$ cat config.mk
export PLATFORM = ihp-sg13g2
export DESIGN_NAME = widget_motion_scheduler
export DESIGN_NICKNAME = d
export VERILOG_FILES = /design/src/rtl/widget_motion_scheduler.sv
export SDC_FILE = /design/constraint.sdc
export NUM_CORES = 1
export LEC_CHECK = 0
export BUFFER_PORTS_ARGS = -buffer_cell sg13g2_buf_4
export CORE_MARGIN = 25
export CORE_UTILIZATION = 30
export CTS_CLUSTER_SIZE = 6
export DETAILED_ROUTE_END_ITERATION = 16
export GPL_ROUTABILITY_DRIVEN = 1
export GPL_TIMING_DRIVEN = 1
export SLEW_MARGIN = 15
export SYNTH_ARGS = -nofsm -noshare
export SYNTH_HDL_FRONTEND = slang
export SYNTH_SLANG_ARGS = --single-unit
export TNS_END_PERCENT = 5
$ cat constraint.sdc
create_clock -name CLK_100MHz -period 5.78 [get_ports CLK_100MHz]
set_input_delay 1.156 -clock CLK_100MHz [delete_from_list [all_inputs] [get_ports CLK_100MHz]]
set_output_delay 1.156 -clock CLK_100MHz [all_outputs]
set_load 0.05 [all_outputs]
$ cat src/rtl/widget_motion_scheduler.sv
// Bounces NUM_WIDGETS sprites once per frame; one widget per cycle through one shared step unit.
// Latency: trigger cycle k -> widget i written at end of k+1+i, update_done in k+1+NUM_WIDGETS.
// Backpressure: none; VBlank edges outside IDLE are dropped. Optional WIDGET_PAUSE_EN adds a pause input.
module widget_motion_scheduler #(
  parameter int NUM_WIDGETS = 4,
  parameter int H_ACTIVE    = 640,
  parameter int V_ACTIVE    = 480
) (
  input  logic                     CLK_100MHz,
  input  logic                     Reset,
  input  logic                     VBlank,
`ifdef WIDGET_PAUSE_EN
  input  logic                     pause,
`endif
  input  logic [8:0]               xSize,
  input  logic [8:0]               ySize,
  input  logic [5*NUM_WIDGETS-1:0]  delX,
  input  logic [5*NUM_WIDGETS-1:0]  delY,
  input  logic [11*NUM_WIDGETS-1:0] firstX,
  input  logic [11*NUM_WIDGETS-1:0] firstY,
  output logic [11*NUM_WIDGETS-1:0] posX,
  output logic [11*NUM_WIDGETS-1:0] posY,
  output logic                     busy,
  output logic                     update_done
);

  localparam int IW = (NUM_WIDGETS > 1) ? $clog2(NUM_WIDGETS) : 1;
  localparam logic [IW-1:0] LAST_IDX = IW'(NUM_WIDGETS - 1);
  localparam logic [11:0]   H_LIM    = 12'(H_ACTIVE);
  localparam logic [11:0]   V_LIM    = 12'(V_ACTIVE);

  typedef enum logic [1:0] {INIT, IDLE, UPDATE, DONE} state_t;

  state_t                 state;
  state_t                 state_nxt;
  logic [IW-1:0]          idx;
  logic                   vblank_q;
  logic [10:0]            pos_x [NUM_WIDGETS];
  logic [10:0]            pos_y [NUM_WIDGETS];
  logic [NUM_WIDGETS-1:0] dir_x;
  logic [NUM_WIDGETS-1:0] dir_y;

  logic        trigger;
  logic [10:0] cur_x;
  logic [10:0] cur_y;
  logic [4:0]  del_x;
  logic [4:0]  del_y;
  logic        cur_dx;
  logic        cur_dy;
  logic [11:0] res_x;
  logic [11:0] res_y;

  // Returns {dir, pos}; a zero step is a strict hold, even when sitting past the far edge.
  function automatic logic [11:0] step(input logic [10:0] cur, input logic [4:0] del,
                                       input logic [8:0] size, input logic dir,
                                       input logic [11:0] lim);
    logic [11:0] nx;
    logic [11:0] far;
    logic [11:0] r;
    nx  = {1'b0, cur} + {7'd0, del};
    far = nx + {3'd0, size};
    r   = {dir, cur};
    if (del == 5'd0) begin
      r = {dir, cur};
    end else if (dir) begin
      if (far > lim) r = {1'b0, lim[10:0] - {2'b00, size}};
      else           r = {1'b1, nx[10:0]};
    end else begin
      if (cur < {6'd0, del}) r = {1'b1, 11'd0};
      else                   r = {1'b0, cur - {6'd0, del}};
    end
    return r;
  endfunction

  always_comb begin
    cur_x  = '0;
    cur_y  = '0;
    del_x  = '0;
    del_y  = '0;
    cur_dx = 1'b1;
    cur_dy = 1'b1;
    for (int i = 0; i < NUM_WIDGETS; i++) begin
      if (idx == IW'(i)) begin
        cur_x  = pos_x[i];
        cur_y  = pos_y[i];
        del_x  = delX[5*i +: 5];
        del_y  = delY[5*i +: 5];
        cur_dx = dir_x[i];
        cur_dy = dir_y[i];
      end
    end
    res_x = step(cur_x, del_x, xSize, cur_dx, H_LIM);
    res_y = step(cur_y, del_y, ySize, cur_dy, V_LIM);
  end

`ifdef WIDGET_PAUSE_EN
  assign trigger = VBlank && !vblank_q && !pause;
`else
  assign trigger = VBlank && !vblank_q;
`endif

  always_comb begin
    state_nxt = state;
    case (state)
      INIT:    state_nxt = IDLE;
      IDLE:    if (trigger) state_nxt = UPDATE;
      UPDATE:  if (idx == LAST_IDX) state_nxt = DONE;
      DONE:    state_nxt = IDLE;
      default: state_nxt = INIT;
    endcase
  end

  always_ff @(posedge CLK_100MHz or negedge Reset) begin
    if (!Reset) begin
      state    <= INIT;
      idx      <= '0;
      vblank_q <= 1'b1;
      dir_x    <= '1;
      dir_y    <= '1;
      for (int i = 0; i < NUM_WIDGETS; i++) begin
        pos_x[i] <= '0;
        pos_y[i] <= '0;
      end
    end else begin
      state    <= state_nxt;
      vblank_q <= VBlank;
      case (state)
        INIT: begin
          idx   <= '0;
          dir_x <= '1;
          dir_y <= '1;
          for (int i = 0; i < NUM_WIDGETS; i++) begin
            pos_x[i] <= firstX[11*i +: 11];
            pos_y[i] <= firstY[11*i +: 11];
          end
        end
        UPDATE: begin
          pos_x[idx] <= res_x[10:0];
          dir_x[idx] <= res_x[11];
          pos_y[idx] <= res_y[10:0];
          dir_y[idx] <= res_y[11];
          idx        <= (idx == LAST_IDX) ? '0 : idx + IW'(1);
        end
        default: idx <= '0;
      endcase
    end
  end

  always_comb begin
    posX = '0;
    posY = '0;
    for (int i = 0; i < NUM_WIDGETS; i++) begin
      posX[11*i +: 11] = pos_x[i];
      posY[11*i +: 11] = pos_y[i];
    end
  end

  // Gated by Reset so busy drops the instant reset asserts, though the state register sits in INIT.
  assign busy        = Reset && ((state == INIT) || (state == UPDATE));
  assign update_done = (state == DONE);

endmodule

==> metrics.csv <==
metric,value,unit
total area of multi-input combinational cells,10200,um^2
I/O pin count,239,
residual antenna-violating net count after detailed routing,0,
number of buffers on the longest clock path,2,
achievable clock frequency,252,MHz
number of iterations in the first detailed-routing pass,5,
DRT Wirelength,53.8,mm
count of vias placed by the detailed router,10100,
filler cell count,3441,
Metal3 WL,24.4,mm
DIE WIDTH,284,um
post-CTS setup buffer count,0,
cts-stage hold buffer count,0,
ANT cells,0,
via density per instance,7.00,
buffers added on ports,238,
post-synthesis sequential element count,101,
area added between synthesis and finish,24.6,%
area taken by flip-flops and latches,4950,um^2
pin count of the biggest net entering global routing,17,
count of yosys warnings during synthesis,1,
CP Max Fanout,8,
sequential element share of the synthesized area,30.2,%
routability congestion estimate,0.591,
violations in the final reports,max-fanout violations,
total negative slack,0,ps
clock tree root buffer cell,buf_8,
startpoint class of the critical path,input pin,
number of maximum-capacitance constraint violations,0,
result of the run,finished with violations,
Critical Path RT,5940,ps
HP Class,reg2reg,
Total Die Area,80500,um^2
total gr overflow,0,
mean instance size in the synthesized netlist,13.8,um^2
DP Wirelength,45.1,mm
post-layout minimum cycle time,3970,ps
Clock transition at path regs,30,ps
headroom to the max-slew limit,73.4,%
final max-slew violation count,0,
proportion of layout cells with a drive suffix above 1,18.2,%
number of rows in the core area,61,
number of hold violations in the final report,0,
final routed DRC violation total,0,
number of buffers added by the clock tree synthesis step,17,
worst voltage drop across the vdd grid,3.01,mV
placeable core region,53700,um^2
tapcell count,0,
Clock H-tree levels,4,
Critical Path AT,4130,ps
CP Capture Type,flop,
wire length on Metal4,1.94,mm
syn nets,1335,
pins over their fanout limit,1,
CP Class,in2reg,
DRT Metal2 WL,27.5,mm
post-synthesis instance area,16400,um^2
"Setup violations, final",0,
most instantiated flip-flop cell in the synthesis netlist,dfrbpq_1,
Place WS,1600,ps
share of the clock period used by the worst path after layout,68.7,%
average wire length per cell after detail routing,37.3,um
DIE HEIGHT,284,um
clock tree sinks,101,
first-pass GRT wire length,77.7,mm
clock tree from TritonCTS,done,
total global-route track usage,8.54,%
unrepaired setup endpoints after global routing,false,
number of antenna violations at the first check in global routing,0,
final worst clock skew,15.2,ps
leakage dissipation,2210,nW
Worst-Skew Late Latency,310,ps
ratio of total power to cell area,227,nW/um^2
net count reported at finish,1584,
via count of the first global-routing pass,9913,
transition time of the tightest slew-check pin,667,ps
gate count after technology mapping,1186,
number of DRC violations after detailed-routing iteration 0,703,
Resize count post-CTS,0,
Unique masters post-synth,36,
Reg2Reg Setup Slack,1860,ps
min setup slack post-route,1810,ps
starting density of the core,30.5,%
metal layers:
metal	GRT usage, %	part of all wire (%)
Metal2	21.0	51
Metal3	13.7	45
Metal4	0.127	3.6
Metal5	0	0.048
through the flow:
step | instances | hold WS, ps | utilization [%] | cell area [um^2] | total power [mW]
6_report | 1444 | 282 | 38.0 | 20400 | 4.64
3_3_place_gp | 1416 | 271 | 36.5 | 19600 | 3.94
5_1_grt | 1444 | 299 | 38.0 | 20400 | 4.88
3_5_place_dp | 1416 | 274 | 36.5 | 19600 | 3.97
4_1_cts | 1444 | 282 | 38.0 | 20400 | 4.63
2_1_floorplan | 1186 | 260 | - | 16400 | 3.14
cell families (layout without fill, tap and decap cells):
family          Yosys count  after routing  synth area share (%)
flops                   101            101                  30.2
compound gates          364            364                  22.3
buf+inv                 156            414                  7.42
xor+xnor                 53             53                  4.70
mux                      53             53                  9.89
simple gates            459            459                  25.5
state kept, by name, summed over array words and instances, names as in the netlist:
name,count
dir_y,4
idx,2
vblank_q,1
posX,44
posY,44
dir_x,4
state,2
layout make-up:
| cell class | instances | area share [%] |
|---|---|---|
| Clock buffer | 17 | 3.67 |
| Clock inverter | 11 | 0.293 |
| Inverter | 52 | 1.41 |
| Multi-Input combinational cell | 929 | 50.1 |
| Sequential cell | 101 | 24.2 |
| Timing Repair Buffer | 334 | 20.3 |
worst max-delay path, stage by stage:
cell and delay (ps):
buf_4 70, mux4_1 280, nand3_1 140, a221oi_1 340, nor3_2 160, nor3_1 260, a21oi_2 90, a221oi_1 230
a22oi_1 120, a221oi_1 300, a21oi_2 280, mux2_1 180, a221oi_1 380, a21oi_1 150
final timing paths:
check | start | endpoint | cells after the start
setup / recovery | delX[11] | posX[5]$_DFFE_PN0P_ | 14
hold / removal | dir_y[3]$_DFFE_PN1P_ | dir_y[3]$_DFFE_PN1P_ | 2
setup reg to reg | idx[0]$_DFF_PN0_ | posY[38]$_DFFE_PN0P_ | 16
hold reg to reg | dir_y[3]$_DFFE_PN1P_ | dir_y[3]$_DFFE_PN1P_ | 2
max in group asynchronous | Reset | posY[11]$_DFFE_PN0P_ | 4
min in group asynchronous | Reset | dir_x[0]$_DFFE_PN1P_ | 1
cells in the final DEF, fill, tap and decap left out, drive strengths merged:
| master | n |
|---|---|
| nand4 | 5 |
| inv | 63 |
| nor2b | 30 |
| or2 | 18 |
| or3 | 4 |
| a221oi | 39 |
| mux4 | 33 |
| mux2 | 20 |
| a21o | 26 |
| nand2b | 50 |
| or4 | 6 |
| xor2 | 14 |
| dfrbpq | 101 |
| nand3b | 15 |
| and3 | 24 |
| nand3 | 24 |
| xnor2 | 39 |
| a22oi | 20 |
| nand2 | 85 |
| nor3 | 49 |
| nor2 | 86 |
| o21ai | 143 |
| nor4 | 37 |
| and2 | 21 |
| and4 | 5 |
| a21oi | 136 |
| buf | 351 |
synth_stat cells (3+ instances only):
library cell    n  share of area, %
a21o_1         26               2.0
a21oi_1       133               7.4
a21oi_2         3              0.27
a221oi_1       39               3.5
a22oi_1        20               1.3
and2_1         21               1.2
and3_1         24               1.9
and4_1          5              0.44
buf_1          87               3.9
buf_2           9              0.50
buf_8           4              0.58
dfrbpq_1      101                30
inv_1          51               1.7
mux2_1         20               2.2
mux4_1         33               7.7
nand2_1        85               3.8
nand2b_1       50               2.8
nand3_1        24               1.3
nand3b_1       15               1.2
nand4_1         5              0.33
nor2_1         84               3.7
nor2b_1        30               1.7
nor3_1         48               2.7
nor4_1         36               2.4
o21ai_1       143               7.9
or2_1          18               1.0
or3_1           4              0.31
or4_1           6              0.53
xnor2_1        39               3.5
xor2_1         14               1.2
report_power, final:
| part | total, mW | switching [mW] | internal (mW) |
|---|---|---|---|
| Combinational | 2.47 | 1.56 | 0.909 |
| Sequential | 1.52 | 0.181 | 1.34 |
| Clock | 0.646 | 0.224 | 0.420 |
| Total | 4.64 | 1.97 | 2.67 |
No activity file was read; power rests on OpenSTA's default activity.
